**src/rtl/io_uart_tx_port_pkg.sv**
```systemverilog
// Shared register map, STATUS bit layout and serialiser state encoding
// for the IO-bus UART transmitter.
package io_uart_pkg;

    // Register select, taken from io_address[3:2]
    localparam logic [1:0] REG_DATA   = 2'd0;
    localparam logic [1:0] REG_STATUS = 2'd1;
    localparam logic [1:0] REG_BAUD   = 2'd2;
    localparam logic [1:0] REG_RSVD   = 2'd3;

    // STATUS register bit positions
    localparam int ST_BUSY    = 0;
    localparam int ST_FULL    = 1;
    localparam int ST_EMPTY   = 2;
    localparam int ST_OVF     = 3;
    localparam int ST_CNT_LSB = 4;
    localparam int ST_CNT_W   = 4;

    typedef enum logic [1:0] {
        S_IDLE  = 2'd0,
        S_START = 2'd1,
        S_DATA  = 2'd2,
        S_STOP  = 2'd3
    } tx_state_e;

endpackage

```
**src/rtl/io_uart_tx_port_if.sv**
```systemverilog
// Processor IO bus as seen by one responder. The core is the master;
// io_read_value and io_hit come back from the responder combinationally.
interface io_uart_tx_port_if;
    logic [31:0] io_address;
    logic [31:0] io_write_value;
    logic [31:0] io_read_value;
    logic        io_write_en;
    logic        io_read_en;
    logic        io_hit;

    modport master (
        output io_address, io_write_value, io_write_en, io_read_en,
        input  io_read_value, io_hit
    );

    modport slave (
        input  io_address, io_write_value, io_write_en, io_read_en,
        output io_read_value, io_hit
    );
endinterface

```
**src/rtl/io_uart_tx_port_fifo.sv**
```systemverilog
// Small synchronous FIFO. A push while full is dropped even if a pop
// happens on the same edge, so the caller can flag it as an overflow.
module io_fifo #(
    parameter int WIDTH = 8,
    parameter int DEPTH = 4
) (
    input  logic                     clk,
    input  logic                     rst_n,
    input  logic                     push,
    input  logic                     pop,
    input  logic [WIDTH-1:0]         wdata,
    output logic [WIDTH-1:0]         rdata,
    output logic                     full,
    output logic                     empty,
    output logic [$clog2(DEPTH):0]   count
);
    localparam int AW = $clog2(DEPTH);
    localparam logic [AW:0]   CNT_ONE  = 1;
    localparam logic [AW:0]   CNT_FULL = (AW+1)'(DEPTH);
    localparam logic [AW-1:0] PTR_ONE  = 1;

    logic [WIDTH-1:0] mem_q [DEPTH];
    logic [WIDTH-1:0] mem_d [DEPTH];
    logic [AW-1:0]    wr_ptr_q, wr_ptr_d, rd_ptr_q, rd_ptr_d;
    logic [AW:0]      count_q, count_d;
    logic             push_ok, pop_ok;

    assign full    = (count_q == CNT_FULL);
    assign empty   = (count_q == '0);
    assign count   = count_q;
    assign rdata   = mem_q[rd_ptr_q];
    assign push_ok = push && !full;
    assign pop_ok  = pop && !empty;

    // Next storage, pointers and occupancy; pointers wrap naturally (power-of-2 depth)
    always_comb begin
        mem_d    = mem_q;
        wr_ptr_d = wr_ptr_q;
        rd_ptr_d = rd_ptr_q;
        count_d  = count_q;
        if (push_ok) begin
            mem_d[wr_ptr_q] = wdata;
            wr_ptr_d        = wr_ptr_q + PTR_ONE;
        end
        if (pop_ok) begin
            rd_ptr_d = rd_ptr_q + PTR_ONE;
        end
        if (push_ok && !pop_ok) begin
            count_d = count_q + CNT_ONE;
        end else if (pop_ok && !push_ok) begin
            count_d = count_q - CNT_ONE;
        end
    end

    // FIFO state registers
    always_ff @(posedge clk or negedge rst_n) begin
        if (!rst_n) begin
            for (int i = 0; i < DEPTH; i++) begin
                mem_q[i] <= '0;
            end
            wr_ptr_q <= '0;
            rd_ptr_q <= '0;
            count_q  <= '0;
        end else begin
            mem_q    <= mem_d;
            wr_ptr_q <= wr_ptr_d;
            rd_ptr_q <= rd_ptr_d;
            count_q  <= count_d;
        end
    end

endmodule

```
**src/rtl/io_uart_tx_port.sv**
```systemverilog
// IO-bus UART transmitter: register decode, TX FIFO and 8N1 serialiser.
//
//   state   | meaning
//   --------+-------------------------------------------------------
//   S_IDLE  | line high; pops the next byte as soon as FIFO non-empty
//   S_START | start bit (line low) for BAUD_DIV+1 clocks
//   S_DATA  | data bits LSB first, bit_idx 0..7, BAUD_DIV+1 clocks each
//   S_STOP  | stop bit (line high) for BAUD_DIV+1 clocks
module io_uart_tx_port
    import io_uart_pkg::*;
#(
    parameter logic [31:0] BASE_ADDR   = 32'h0000_1000,
    parameter int          DEPTH       = 4,
    parameter logic [15:0] DEFAULT_DIV = 16'd433
) (
    input  logic              clk,
    input  logic              rst_n,
    io_uart_tx_port_if.slave  bus,
    output logic              uart_tx,
    output logic              tx_empty_irq
);
    localparam int CW = $clog2(DEPTH) + 1;

    logic [1:0]    reg_sel;
    logic          wr_hit, data_push, bit_done;
    logic          fifo_pop, fifo_full, fifo_empty;
    logic [7:0]    fifo_rdata;
    logic [CW-1:0] fifo_count;
    logic [31:0]   rdata;
    logic          unused_bits;

    tx_state_e     state_q, state_d;
    logic [15:0]   baud_q, baud_d, bit_cnt_q, bit_cnt_d;
    logic [2:0]    bit_idx_q, bit_idx_d;
    logic [7:0]    shift_q, shift_d;
    logic          tx_q, tx_d, ovf_q, ovf_d;

    assign bus.io_hit   = (bus.io_address[31:4] == BASE_ADDR[31:4]);
    assign reg_sel      = bus.io_address[3:2];
    assign wr_hit       = bus.io_write_en && bus.io_hit;
    assign data_push    = wr_hit && (reg_sel == REG_DATA);
    assign bit_done     = (bit_cnt_q == '0);
    assign uart_tx      = tx_q;
    assign tx_empty_irq = fifo_empty && (state_q == S_IDLE);
    assign unused_bits  = ^{bus.io_write_value[31:16], bus.io_address[1:0]};

    io_fifo #(.WIDTH(8), .DEPTH(DEPTH)) u_fifo (
        .clk   (clk),
        .rst_n (rst_n),
        .push  (data_push),
        .pop   (fifo_pop),
        .wdata (bus.io_write_value[7:0]),
        .rdata (fifo_rdata),
        .full  (fifo_full),
        .empty (fifo_empty),
        .count (fifo_count)
    );

    // Zero-latency read mux; unselected or missed reads return zero
    always_comb begin
        rdata = '0;
        if (bus.io_read_en && bus.io_hit) begin
            case (reg_sel)
                REG_STATUS: begin
                    rdata[ST_BUSY]  = (state_q != S_IDLE);
                    rdata[ST_FULL]  = fifo_full;
                    rdata[ST_EMPTY] = fifo_empty;
                    rdata[ST_OVF]   = ovf_q;
                    rdata[ST_CNT_LSB +: ST_CNT_W] = ST_CNT_W'(fifo_count);
                end
                REG_BAUD: rdata[15:0] = baud_q;
                default:  rdata = '0;
            endcase
        end
    end
    assign bus.io_read_value = rdata;

    // Register writes: sticky overflow on dropped push, W1C clear, divisor update
    always_comb begin
        ovf_d  = ovf_q;
        baud_d = baud_q;
        if (wr_hit) begin
            case (reg_sel)
                REG_DATA:   if (fifo_full) ovf_d = 1'b1;
                REG_STATUS: if (bus.io_write_value[ST_OVF]) ovf_d = 1'b0;
                REG_BAUD:   baud_d = bus.io_write_value[15:0];
                default:    ovf_d = ovf_q;
            endcase
        end
    end

    // Serialiser next state; each bit reloads the divisor so a new value lands on the next boundary
    always_comb begin
        state_d   = state_q;
        bit_cnt_d = bit_cnt_q;
        bit_idx_d = bit_idx_q;
        shift_d   = shift_q;
        tx_d      = tx_q;
        fifo_pop  = 1'b0;
        case (state_q)
            S_IDLE: begin
                tx_d = 1'b1;
                if (!fifo_empty) begin
                    fifo_pop  = 1'b1;
                    shift_d   = fifo_rdata;
                    bit_cnt_d = baud_q;
                    tx_d      = 1'b0;
                    state_d   = S_START;
                end
            end
            S_START: begin
                if (bit_done) begin
                    bit_cnt_d = baud_q;
                    bit_idx_d = '0;
                    tx_d      = shift_q[0];
                    shift_d   = {1'b0, shift_q[7:1]};
                    state_d   = S_DATA;
                end else begin
                    bit_cnt_d = bit_cnt_q - 16'd1;
                end
            end
            S_DATA: begin
                if (bit_done) begin
                    bit_cnt_d = baud_q;
                    if (bit_idx_q == 3'd7) begin
                        tx_d    = 1'b1;
                        state_d = S_STOP;
                    end else begin
                        bit_idx_d = bit_idx_q + 3'd1;
                        tx_d      = shift_q[0];
                        shift_d   = {1'b0, shift_q[7:1]};
                    end
                end else begin
                    bit_cnt_d = bit_cnt_q - 16'd1;
                end
            end
            S_STOP: begin
                if (bit_done) begin
                    tx_d    = 1'b1;
                    state_d = S_IDLE;
                end else begin
                    bit_cnt_d = bit_cnt_q - 16'd1;
                end
            end
            default: begin
                tx_d    = 1'b1;
                state_d = S_IDLE;
            end
        endcase
    end

    // Control and datapath registers; line forced high by reset
    always_ff @(posedge clk or negedge rst_n) begin
        if (!rst_n) begin
            state_q   <= S_IDLE;
            baud_q    <= DEFAULT_DIV;
            bit_cnt_q <= '0;
            bit_idx_q <= '0;
            shift_q   <= '0;
            tx_q      <= 1'b1;
            ovf_q     <= 1'b0;
        end else begin
            state_q   <= state_d;
            baud_q    <= baud_d;
            bit_cnt_q <= bit_cnt_d;
            bit_idx_q <= bit_idx_d;
            shift_q   <= shift_d;
            tx_q      <= tx_d;
            ovf_q     <= ovf_d;
        end
    end

endmodule

```
**src/flat_wrapper.sv**
```systemverilog
// flat-port wrapper written by rule: the top's interface ports become plain ports
module io_uart_tx_port_flat import io_uart_pkg::*;
#(
    parameter logic [31:0] BASE_ADDR   = 32'h0000_1000,
    parameter int          DEPTH       = 4,
    parameter logic [15:0] DEFAULT_DIV = 16'd433
)
  (clk, rst_n, uart_tx, tx_empty_irq, bus_io_address, bus_io_write_value, bus_io_write_en, bus_io_read_en, bus_io_read_value, bus_io_hit);
  io_uart_tx_port_if bus_i ();
  input  logic clk;
  input  logic rst_n;
  output logic uart_tx;
  output logic tx_empty_irq;
  input wire logic [$bits(bus_i.io_address)-1:0] bus_io_address;
  input wire logic [$bits(bus_i.io_write_value)-1:0] bus_io_write_value;
  input wire logic [$bits(bus_i.io_write_en)-1:0] bus_io_write_en;
  input wire logic [$bits(bus_i.io_read_en)-1:0] bus_io_read_en;
  output wire logic [$bits(bus_i.io_read_value)-1:0] bus_io_read_value;
  output wire logic [$bits(bus_i.io_hit)-1:0] bus_io_hit;
  assign bus_i.io_address = bus_io_address;
  assign bus_i.io_write_value = bus_io_write_value;
  assign bus_i.io_write_en = bus_io_write_en;
  assign bus_i.io_read_en = bus_io_read_en;
  assign bus_io_read_value = bus_i.io_read_value;
  assign bus_io_hit = bus_i.io_hit;
  io_uart_tx_port #(.BASE_ADDR(BASE_ADDR), .DEPTH(DEPTH), .DEFAULT_DIV(DEFAULT_DIV)) u_core (.clk(clk), .rst_n(rst_n), .bus(bus_i), .uart_tx(uart_tx), .tx_empty_irq(tx_empty_irq));
endmodule
```
**config.mk**
```make
export PLATFORM = asap7
export DESIGN_NAME = io_uart_tx_port_flat
export DESIGN_NICKNAME = d
export VERILOG_FILES = /design/src/rtl/io_uart_tx_port_pkg.sv /design/src/rtl/io_uart_tx_port_if.sv /design/src/rtl/io_uart_tx_port_fifo.sv /design/src/rtl/io_uart_tx_port.sv /design/src/flat_wrapper.sv
export SDC_FILE = /design/constraint.sdc
export NUM_CORES = 1
export LEC_CHECK = 0
export BUFFER_PORTS_ARGS = -buffer_cell BUFx4_ASAP7_75t_R
export CAP_MARGIN = 25
export CELL_PAD_IN_SITES_DETAIL_PLACEMENT = 1
export CELL_PAD_IN_SITES_GLOBAL_PLACEMENT = 1
export CORE_MARGIN = 0.75
export CORE_UTILIZATION = 31
export CORNER = BC
export DETAILED_ROUTE_END_ITERATION = 7
export MAX_ROUTING_LAYER = M5
export PLACE_DENSITY_LB_ADDON = 0.1
export SLEW_MARGIN = 5
export SYNTH_ARGS = -nofsm -noshare
export SYNTH_HDL_FRONTEND = slang
export SYNTH_SLANG_ARGS = --single-unit
```
**constraint.sdc**
```tcl
# times in ps, capacitances in fF
create_clock -name clk -period 735 [get_ports clk]
set_input_delay 110.25 -clock clk [delete_from_list [all_inputs] [get_ports clk]]
set_output_delay 110.25 -clock clk [all_outputs]
set_load 3 [all_outputs]
```
**asap7_excerpts/config.mk**
```make
# Excerpt of asap7/config.mk
# The design's config.mk overrides what is set with ?=.
export DONT_USE_CELLS          = *x1p*_ASAP7* *xp*_ASAP7*
export DONT_USE_CELLS          += SDF* ICG*
export MIN_ROUTING_LAYER       ?= M2
export MIN_CLK_ROUTING_LAYER   ?= M4
export MAX_ROUTING_LAYER       ?= M7
```
**asap7_excerpts/tech.lef**
```lef
# Excerpt of asap7/lef/asap7_tech_1x_201209.lef
LAYER M1
  TYPE ROUTING ;
  DIRECTION VERTICAL ;
  PITCH 0.036 ;
  WIDTH 0.018 ;
END M1
LAYER M2
  TYPE ROUTING ;
  DIRECTION HORIZONTAL ;
  WIDTH 0.018 ;
  PITCH 0.045 0.036 ;
END M2
LAYER M3
  TYPE ROUTING ;
  DIRECTION VERTICAL ;
  PITCH 0.036 ;
  WIDTH 0.018 ;
END M3
LAYER M4
  TYPE ROUTING ;
  DIRECTION HORIZONTAL ;
  PITCH 0.048 ;
  WIDTH 0.024 ;
END M4
LAYER M5
  TYPE ROUTING ;
  DIRECTION VERTICAL ;
  PITCH 0.048 ;
  WIDTH 0.024 ;
END M5
LAYER M6
  TYPE ROUTING ;
  DIRECTION HORIZONTAL ;
  PITCH 0.064 ;
  WIDTH 0.032 ;
END M6
LAYER M7
  TYPE ROUTING ;
  DIRECTION VERTICAL ;
  PITCH 0.064 ;
  WIDTH 0.032 ;
  TYPE ROUTING ;
  DIRECTION VERTICAL ;
END M7
# Excerpt of asap7/lef/asap7sc7p5t_28_R_1x_220121a.lef
SITE asap7sc7p5t
  CLASS CORE ;
  SIZE 0.054 BY 0.270 ;
END asap7sc7p5t
```
**asap7_excerpts/setRC.tcl**
```tcl
# Excerpt of asap7/setRC.tcl
# kohm/um and fF/um, for estimates until the routed wires are extracted.
set_layer_rc -layer M2 -resistance 4.62311E-02 -capacitance 1.84542E-01
set_layer_rc -layer M3 -resistance 3.63251E-02 -capacitance 1.53955E-01
set_layer_rc -layer M4 -resistance 2.03083E-02 -capacitance 1.89434E-01
set_layer_rc -layer M5 -resistance 1.93005E-02 -capacitance 1.71593E-01
set_layer_rc -layer M6 -resistance 1.18619E-02 -capacitance 1.76146E-01
set_layer_rc -layer M7 -resistance 1.25311E-02 -capacitance 1.47030E-01
set_wire_rc -signal -resistance 3.23151E-02 -capacitance 1.73323E-01
set_wire_rc -clock -resistance 5.13971E-02 -capacitance 1.44549E-01
```
**asap7_excerpts/cells.lib**
```liberty
/* An excerpt, not the whole library; the values are those that the flow read. It holds, for a
   selection of cell families, the type with the most total area after synthesis. It also covers
   part of the worst setup path after synthesis. Some of that path's arcs have their delay table, in
   full. The other tables are samples, cut to their first index points. Units and nominal
   conditions, the same in each file, are given once. Everything else is left out. */
/* asap7/lib/NLDM/asap7sc7p5t_INVBUF_RVT_FF_nldm_220122.lib.gz */
library (asap7sc7p5t_INVBUF_RVT_FF_nldm_211120) {
  delay_model : table_lookup;
  capacitive_load_unit (1,ff);
  leakage_power_unit : "1pW";
  time_unit : "1ps";
  voltage_unit : "1V";
  nom_temperature : 0;
  nom_voltage : 0.77;
  operating_conditions (PVT_0P77V_0C) {
    process : 1;
    temperature : 0;
    voltage : 0.77;
  }
  cell (BUFx2_ASAP7_75t_R) {
    area : 0.0729;
    leakage_power () {
      value : 86.9786;
    }
    pin (Y) {
      direction : output;
      function : "A";
      max_capacitance : 92.16;
    }
    pin (A) {
      direction : input;
      capacitance : 0.577042;
      rise_capacitance : 0.577042;
      fall_capacitance : 0.576706;
    }
  }
}
/* asap7/lib/NLDM/asap7sc7p5t_OA_RVT_FF_nldm_211120.lib.gz */
library (asap7sc7p5t_OA_RVT_FF_nldm_211120) {
  power_lut_template (power_template_7x7_x1) {
    variable_1 : input_transition_time;
    variable_2 : total_output_net_capacitance;
  }
  cell (OA21x2_ASAP7_75t_R) {
    area : 0.10206;
    leakage_power () {
      value : 118.393;
    }
    pin (Y) {
      direction : output;
      function : "(A1 * B) + (A2 * B)";
      max_capacitance : 92.16;
      internal_power () {
        related_pin : "B";
        when : "(!A1 * A2)";
        rise_power (power_template_7x7_x1) {
          index_1 ("5, 10, 20");
          index_2 ("1.44, 2.88");
          values ( \
            "0.2211, 0.231332", \
            "0.215092, 0.224645", \
            "0.210249, 0.217085" \
          );
        }
      }
    }
    pin (A1) {
      direction : input;
      capacitance : 0.618357;
      rise_capacitance : 0.61012;
      fall_capacitance : 0.618357;
    }
    pin (A2) {
      direction : input;
      capacitance : 0.64849;
      rise_capacitance : 0.64849;
      fall_capacitance : 0.648421;
    }
    pin (B) {
      direction : input;
      capacitance : 0.636321;
      rise_capacitance : 0.636321;
      fall_capacitance : 0.629252;
    }
  }
}
/* asap7/lib/NLDM/asap7sc7p5t_SIMPLE_RVT_FF_nldm_211120.lib.gz */
library (asap7sc7p5t_SIMPLE_RVT_FF_nldm_250407) {
  lu_table_template (delay_template_7x7) {
    variable_1 : input_net_transition;
    variable_2 : total_output_net_capacitance;
  }
  cell (AND3x1_ASAP7_75t_R) {
    area : 0.08748;
    cell_leakage_power : 64.4823;
    leakage_power () {
      value : 64.4823;
    }
    pin (Y) {
      direction : output;
      function : "(A * B * C)";
      max_capacitance : 46.08;
      timing () {
        related_pin : "C";
        timing_sense : positive_unate;
        timing_type : combinational;
        cell_rise (delay_template_7x7) {
          index_1 ("5, 10, 20, 40, 80, 160, 320");
          index_2 ("0.72, 1.44, 2.88, 5.76, 11.52, 23.04, 46.08");
          values ( \
            "17.1344, 19.7394, 24.1915, 32.1907, 47.435, 77.6336, 137.918", \
            "17.804, 20.4043, 24.8589, 32.8505, 48.1122, 78.3154, 138.603", \
            "19.0026, 21.6116, 26.0782, 34.0846, 49.3432, 79.5548, 139.834", \
            "20.7297, 23.4116, 27.9541, 36.0842, 51.4143, 81.6178, 141.896", \
            "23.4045, 26.1564, 30.7353, 38.9204, 54.353, 84.6764, 144.965", \
            "27.0181, 29.9648, 34.7576, 43.1155, 58.604, 88.9535, 149.403", \
            "31.4445, 34.7351, 39.9432, 48.6956, 64.5387, 95.1238, 155.654" \
          );
        }
      }
    }
    pin (A) {
      direction : input;
      capacitance : 0.653322;
      rise_capacitance : 0.652422;
      fall_capacitance : 0.653322;
    }
    pin (B) {
      direction : input;
      capacitance : 0.612447;
      rise_capacitance : 0.612447;
      fall_capacitance : 0.601276;
    }
    pin (C) {
      direction : input;
      capacitance : 0.645417;
      rise_capacitance : 0.645417;
      fall_capacitance : 0.633478;
    }
  }
  cell (NAND2x1_ASAP7_75t_R) {
    area : 0.08748;
    cell_leakage_power : 73.0228;
    leakage_power () {
      value : 73.0228;
    }
    pin (Y) {
      direction : output;
      function : "(!A) + (!B)";
      max_capacitance : 46.08;
    }
    pin (A) {
      direction : input;
      capacitance : 1.07898;
      rise_capacitance : 1.07898;
      fall_capacitance : 1.04531;
    }
    pin (B) {
      direction : input;
      capacitance : 1.08055;
      rise_capacitance : 1.07894;
      fall_capacitance : 1.08055;
    }
  }
  cell (NOR3x1_ASAP7_75t_R) {
    area : 0.16038;
    pin (Y) {
      direction : output;
      function : "(!A * !B * !C)";
      max_capacitance : 46.08;
      timing () {
        related_pin : "B";
        timing_sense : negative_unate;
        timing_type : combinational;
        cell_rise (delay_template_7x7) {
          index_1 ("5, 10, 20, 40, 80, 160, 320");
          index_2 ("0.72, 1.44, 2.88, 5.76, 11.52, 23.04, 46.08");
          values ( \
            "8.19015, 10.1253, 13.9165, 21.4225, 36.3844, 66.2253, 125.876", \
            "9.44048, 11.4086, 15.2188, 22.7375, 37.6992, 67.551, 127.243", \
            "11.0296, 13.3781, 17.5859, 25.1534, 40.143, 70.0151, 129.704", \
            "13.156, 16.0531, 21.0276, 29.6446, 44.9233, 74.8611, 134.572", \
            "15.505, 19.3334, 25.7006, 36.2439, 53.7946, 84.4272, 144.278", \
            "17.8726, 22.9904, 31.4711, 45.1034, 66.6673, 102.061, 163.443", \
            "20.5557, 27.2449, 38.2917, 56.0463, 84.0228, 127.828, 198.741" \
          );
        }
      }
    }
    pin (A) {
      direction : input;
      capacitance : 1.43523;
      rise_capacitance : 1.43523;
      fall_capacitance : 1.43052;
    }
    pin (B) {
      direction : input;
      capacitance : 1.39649;
      rise_capacitance : 1.34722;
      fall_capacitance : 1.39649;
    }
    pin (C) {
      direction : input;
      capacitance : 1.3572;
      rise_capacitance : 1.30257;
      fall_capacitance : 1.3572;
    }
  }
  cell (OR5x1_ASAP7_75t_R) {
    area : 0.11664;
    pin (Y) {
      direction : output;
      function : "(A) + (B) + (C) + (D) + (E)";
      max_capacitance : 46.08;
      timing () {
        related_pin : "E";
        timing_sense : positive_unate;
        timing_type : combinational;
        cell_fall (delay_template_7x7) {
          index_1 ("5, 10, 20, 40, 80, 160, 320");
          index_2 ("0.72, 1.44, 2.88, 5.76, 11.52, 23.04, 46.08");
          values ( \
            "31.5083, 34.6834, 39.835, 48.3359, 63.0679, 90.3514, 143.77", \
            "32.3439, 35.5111, 40.6736, 49.1681, 63.9006, 91.1815, 144.6", \
            "33.7983, 36.968, 42.1233, 50.6051, 65.3382, 92.6386, 146.06", \
            "36.176, 39.3605, 44.5211, 53.0345, 67.7755, 95.0875, 148.482", \
            "39.1863, 42.4702, 47.7857, 56.4203, 71.3412, 98.781, 152.188", \
            "43.464, 46.8916, 52.3713, 61.2829, 76.4368, 104.05, 157.606", \
            "50.9656, 54.6716, 60.5459, 69.905, 85.5438, 113.487, 167.243" \
          );
        }
      }
    }
    pin (A) {
      direction : input;
      capacitance : 0.56734;
      rise_capacitance : 0.56734;
      fall_capacitance : 0.565436;
    }
    pin (B) {
      direction : input;
      capacitance : 0.522478;
      rise_capacitance : 0.511084;
      fall_capacitance : 0.522478;
    }
    pin (C) {
      direction : input;
      capacitance : 0.520474;
      rise_capacitance : 0.508527;
      fall_capacitance : 0.520474;
    }
    pin (D) {
      direction : input;
      capacitance : 0.52088;
      rise_capacitance : 0.508005;
      fall_capacitance : 0.52088;
    }
    pin (E) {
      direction : input;
      capacitance : 0.561649;
      rise_capacitance : 0.547954;
      fall_capacitance : 0.561649;
    }
  }
}
/* asap7/lib/NLDM/asap7sc7p5t_SEQ_RVT_FF_nldm_220123.lib */
library (asap7sc7p5t_SEQ_RVT_FF_nldm_220123) {
  power_lut_template (passive_power_template_7x1) {
    variable_1 : input_transition_time;
  }
  cell (DFFASRHQNx1_ASAP7_75t_R) {
    area : 0.37908;
    leakage_power () {
      value : 190.671;
    }
    pin (QN) {
      direction : output;
      function : "IQN";
      max_capacitance : 46.08;
    }
    pin (CLK) {
      direction : input;
      capacitance : 0.503152;
      rise_capacitance : 0.503152;
      fall_capacitance : 0.502958;
      internal_power () {
        when : "(!D * !RESETN * !SETN * !QN)";
        rise_power (passive_power_template_7x1) {
          index_1 ("5, 10, 20");
          values ( \
            "0.3345, 0.32966, 0.324972" \
          );
        }
      }
    }
    pin (D) {
      direction : input;
      capacitance : 0.623429;
      rise_capacitance : 0.623429;
      fall_capacitance : 0.620511;
    }
    pin (RESETN) {
      direction : input;
      capacitance : 0.802909;
      rise_capacitance : 0.802909;
      fall_capacitance : 0.800303;
    }
    pin (SETN) {
      direction : input;
      capacitance : 1.16446;
      rise_capacitance : 1.16211;
      fall_capacitance : 1.16446;
    }
    ff (IQN,IQNN) {
      clear : "!SETN";
      clocked_on : "CLK";
      next_state : "!D";
      preset : "!RESETN";
    }
  }
}
```
# After elaboration in Yosys (flattened, before gate mapping)
# Index checks and enable logic that the tools add are counted.
# op_classes
n_eq_ne,17
bitwise_logic,2
n_reduce_logical,30
muxes,41
order_cmp,3
addsub,6
# op_table
operator,count
$mux 16,4
$mux 8,8
$pmux 16 s3,1
$bwmux 32,1
$eq 28x9->1 const B,1
$pmux 8 s3,1
$bmux 8 s2,1
$demux 8 s2,1
$logic_not 16->1,1
$pmux 8 s2,1
$sub 16x1->16 const B,1
$mux 3,5
$mux 2,5
$ne 2x1->1 const B,5
$reduce_and 5->1,2
$logic_and 1x1->1,9
$mux 1,9
$ne 2x2->1 const B,4
$pmux 2 s4,1
$reduce_and 4->1,2
$reduce_bool 2->1,4
$add 3x1->3 const B,2
$eq 2x2->1 const B,3
$eq 3x3->1 const B,2
other kinds (16),25
# word_totals
regBits,86
in_bits,68
elab_cells,113

# Logic depth before layout (Yosys ltp)
# depth
depth_word,8
mapped_depth,10
ltp_nobuf,9

# Hierarchy
# From an unflattened synthesis, not the netlist that was laid out.
# unflattened
cells_unflattened,553
hier_area_um2,78.747
# by_module_without_submodules
module,seq_area_each_um2,area_per_inst_um2,n_inst,cells_each
io_uart_tx_port,17.817,47.502,1,339
io_fifo,14.784,31.245,1,214

# Least setup slack after synthesis
# OpenSTA, ideal clock, no wires.
# synth_timing
path_kind,input -> output
start,input port bus_io_address[25]
end,output port bus_io_read_value[12]
path_stages,6
arrival_ps,274.1
slack_ps,350.6
cell_sequence,OR4x1 OR5x1 NOR3x1 AND2x2 BUFx2 AND3x1
# synth_via
elab_chain_cells,3
# synth_rtl
item,line_no,rtl
from (decl),flat_wrapper.sv:14,input wire logic [$bits(bus_i.io_address)-1:0] bus_io_address;
$eq 28x9->1,io_uart_tx_port.sv:38,assign bus.io_hit = (bus.io_address[31:4] == BASE_ADDR[31:4]);
net bus_io_hit,flat_wrapper.sv:19,output wire logic [$bits(bus_i.io_hit)-1:0] bus_io_hit;
$logic_and 1x1->1,io_uart_tx_port.sv:62,if (bus.io_read_en && bus.io_hit) begin
$mux 16,io_uart_tx_port.sv:62,
to (decl),flat_wrapper.sv:18,output wire logic [$bits(bus_i.io_read_value)-1:0] bus_io_read_value;
# The timed path passes the listed nets, and every way through them passes these cells.

# Worst setup path in the final report
# layout_timing
start,input port bus_io_address[5]
end,output port bus_io_read_value[11]
# layout_via
elab_chain_cells,3
# layout_rtl
item,line_no
$eq 28x9->1,io_uart_tx_port.sv:38
$logic_and 1x1->1,io_uart_tx_port.sv:62
$mux 16,io_uart_tx_port.sv:62
# Every way passes these cells.

# Cells and area after synthesis, for the excerpt's cell types
# synth_cells_by_type
lib_cell,count,total_area_um2
DFFASRHQNx1,86,32.601
OA21x2,65,6.634
NAND2x1,70,6.124
BUFx2,38,2.770
AND3x1,30,2.624
OR5x1,7,0.816
NOR3x1,1,0.160
types not in the excerpt (29),252,24.174
all cells,549,75.903

# Slew, load and delay along the worst setup path after synthesis
# OpenSTA, ideal clock, no wires.
# synth_launch
path_kind,input -> output
port_arrival_ps,110.2
# synth_path_arcs
lib_cell,pins,edges,input_slew_ps,load_fF,cell_delay_ps,t_out_ps
OR4x1,D -> Y,fall -> fall,0.0,0.56,24.0,134.3
OR5x1,E -> Y,fall -> fall,9.1,2.96,40.8,175.1
NOR3x1,B -> Y,fall -> rise,23.0,6.06,26.6,201.7
AND2x2,B -> Y,rise -> rise,42.7,2.30,24.0,225.7
BUFx2,A -> Y,rise -> rise,11.8,6.21,21.9,247.6
AND3x1,C -> Y,rise -> rise,21.3,3.00,26.5,274.1
# synth_capture
arrival_ps,274.1
required_ps,624.8
slack_ps,350.6

==> impl_metrics.tcl <==
set metrics [dict create \
    synth-seq-area-share_pct 42.95 \
    synth_top_area_share_pct 42.95 \
    portBuffers 68 \
    p_sw_w 0.00009106 \
    io_pins 103 \
    setup_violations 0 \
    seq_power_share_pct 50.7 \
    post_synth.cell_area_avg_um2 0.1383 \
    ctsHtreeMaxLevel 3 \
    routed_wl_mm 1.737 \
    cts_hold_buf 0 \
    via_per_inst 6.766 \
    cp_slowest_stage_delay_ps 43 \
    fmax_mhz 2443 \
    drt_iter0_markers 91 \
    finalHoldViolations 0 \
    cp-end-kind "output pin" \
    critPathSlowestCell "OR5x1" \
    tns_ps 0 \
    drc 0 \
    numCtsBuffers 9 \
    clk_pin_slew_ps 23 \
    ctsLongestPathBuffers 2 \
    n_antenna_cell 0 \
    crit_type "in -> out" \
    cts_resized 0 \
    power_frac_comb_pct 8.4 \
    root_buffer "BUFx4" \
    overflow 0 \
    path_delay_family "simple AND/OR/NAND/NOR gates" \
    design_area_um2 88.22 \
    yosysWarnings 1 \
    fillers 1447 \
    synth_seq_cells 86 \
    clockPowerShare_pct 40.9 \
    area_growth_syn_to_layout_pct 16.23 \
    swShare_pct 32.29 \
    status "completed" \
    die_h_um 17.15 \
    dpl-instance-area_um2 85.88 \
    cp_max_fo 12 \
    multi_input_area_um2 36.19 \
    cts_tree "built" \
    m3_length_um 812 \
    die_w_um 17.15 \
    rsz0062_at_grt "false" \
    grt_pass1_vias 5355 \
    synthFlopType "DFFASRHQNx1" \
    relSlewSlack_pct 33.97 \
    synth_area_leaders "DFFASRHQNx1 43%, OA21x2 8.7%, NAND2x1 8.1%, BUFx2 3.6%, AND3x1 3.5%" \
    yosysTopAreaCell "DFFASRHQNx1" \
    finClkSkew_ps 4.086 \
    cts_setup_buffers 0 \
    p_leak_nw 52.96 \
    p_per_area_nw_per_um2 3196 \
    syn_inst 549 \
    rows 57 \
    core-area_um2 240.2 \
    worstMarginPinSlew_ps 211.3 \
    ys_types 36 \
    gp_congestion 0.5745 \
    start_kind "input pin" \
    critPathArrivalTime_ps 299 \
    wl_m2_um 777 \
    synthTopCellsByCount "86 x DFFASRHQNx1, 70 x NAND2x1, 65 x OA21x2" \
    fin_crit_sh_pct 55.68 \
    start_util_pct 31.60 \
    hp-class "reg -> reg" \
    final_nets 748 \
    crit_chain "BUFx4 -> OR4x1 -> OR5x1 -> NOR3x1 -> AND2x2 -> NAND2x1 -> NOR2x1 -> BUFx4" \
    required_ps 625 \
    dieArea_um2 294.0 \
    m4WireLength_um 102 \
    final-seq-area_um2 32.60 \
    ant_nets 0 \
    drv_cap 0 \
    grt_pass1_wl_mm 2.753 \
    clkSinkCount 86 \
    detailedRoute.firstPassIterationCount 3 \
    vias 5399 \
    grt_use_total_pct 9.471 \
    async_flop_share_pct 100.0 \
    detailed_place_hpwl_mm 1.228 \
    drv_slew 0 \
    synthMostInstantiatedCell "DFFASRHQNx1" \
    drive_gt1_share_pct 30.12 \
    path_buf_inv 2 \
    grt_max_degree 87 \
    critPathMostFrequentCell "BUFx4" \
    clk_latency_ps 51 \
    p_int_w 0.0001909 \
    period_minus_slack_ps 409.3 \
    syn_area_um2 75.90 \
    wl_per_cell_um 2.177 \
    peakVddDrop_mv 1.065 \
]
worst register-to-register path: cells and delay by family, from the launching register on:
kind               cells  stage delay, ps
and+or+nand+nor        4             176
DFF                    1              64
AOI/OAI and AO/OA      2              35
power groups by stage:
stage / Combinational [W] / Clock [W] / Sequential [W]
final: 0.0000236 / 0.000115 / 0.000143
after global routing: 0.0000251 / 0.000123 / 0.000143
after CTS: 0.0000236 / 0.000118 / 0.000143
after detailed placement: 0.0000236 / 0 / 0.000148
after global placement: 0.0000235 / 0 / 0.000148
after floorplan: 0.0000107 / 0 / 0.000147
cell usage in the layout (no fill, tap or decap), drive strengths merged, types with 6 or more instances in the layout:
master | netlist | routed
AND4 | 11 | 11
TIELO | 1 | 16
AOI21 | 12 | 12
OR4 | 13 | 13
TIEHI | 1 | 86
BUF | 49 | 77
OR2 | 7 | 7
AND3 | 30 | 30
AND2 | 21 | 21
INV | 54 | 58
AO21 | 28 | 28
OR5 | 7 | 7
OR3 | 14 | 14
NAND2 | 71 | 71
OAI22 | 12 | 12
NOR2 | 19 | 19
OAI21 | 6 | 6
OA21 | 65 | 65
XNOR2 | 7 | 7
DFFASRHQN | 86 | 86
OA211 | 18 | 18
state kept, by name, summed over array words and instances, names as in the netlist:
register and count:
u_core.shift_q 8, u_core.u_fifo.mem_q 32, u_core.u_fifo.rd_ptr_q 2, u_core.uart_tx 1
u_core.bit_cnt_q 16, u_core.u_fifo.count 3, u_core.ovf_q 1, u_core.bit_idx_q 3
u_core.baud_q 16, u_core.state_q 2, u_core.u_fifo.wr_ptr_q 2
routing by layer:
layer	GRT usage, %	up-vias	share of wire, %
M1	-	2018	-
M2	17.73	3102	45
M3	14.03	230	47
M4	1.829	49	5.9
M5	2.074	0	2.5
M6	-	0	0
M7	-	-	0
cell type report:
| cell class | instances | area share (%) |
|---|---|---|
| multi-input combinational | 358 | 41.02 |
| timing repair buffer | 68 | 7.866 |
| tap | 114 | 3.768 |
| clock buffer | 9 | 1.041 |
| inverter | 54 | 2.677 |
| tie | 102 | 5.057 |
| sequential | 86 | 36.95 |
| clock inverter | 7 | 1.620 |
stage by stage:
stage	utilization (%)	total power, W	std cells	hold WS, ps	setup slack [ps]
2_1_floorplan	-	0.0001581	649	39.13	350.6
3_3_place_gp	35.76	0.0001712	782	41.82	327.9
3_5_place_dp	35.76	0.0001713	782	41.65	327.7
4_1_cts	36.73	0.0002841	798	42.25	327.5
5_1_grt	36.73	0.0002915	798	43.38	318.9
6_report	36.73	0.0002820	798	41.79	325.7
final timing paths:
check / start / slack [ps] / depth (start not counted) / end
setup / recovery: bus_io_address[5] / 326 / 8 / bus_io_read_value[11]
hold / removal: u_core.bit_cnt_q[10] / 42 / 1 / u_core.bit_cnt_q[10]
min in group asynchronous: rst_n / 86 / 1 / u_core.u_fifo.mem_q[29]
setup reg to reg: u_core.u_fifo.count[1] / 447 / 6 / u_core.u_fifo.mem_q[0]
hold reg to reg: u_core.bit_cnt_q[10] / 42 / 1 / u_core.bit_cnt_q[10]
max in group asynchronous: rst_n / 569 / 1 / u_core.baud_q[0]
logic make-up after synthesis:
kind of cell	after synthesis	share of synthesized area (%)
AND/OR/NAND/NOR	197	23.78
AO/OA/AOI/OAI	151	21.72
XOR/XNOR	9	1.902
buffers and inverters	103	9.259
flip-flops	86	42.95
adder cells (fa/ha/maj)	1	0.2689
other	2	0.1153
Power figures use the tool's default switching activity.
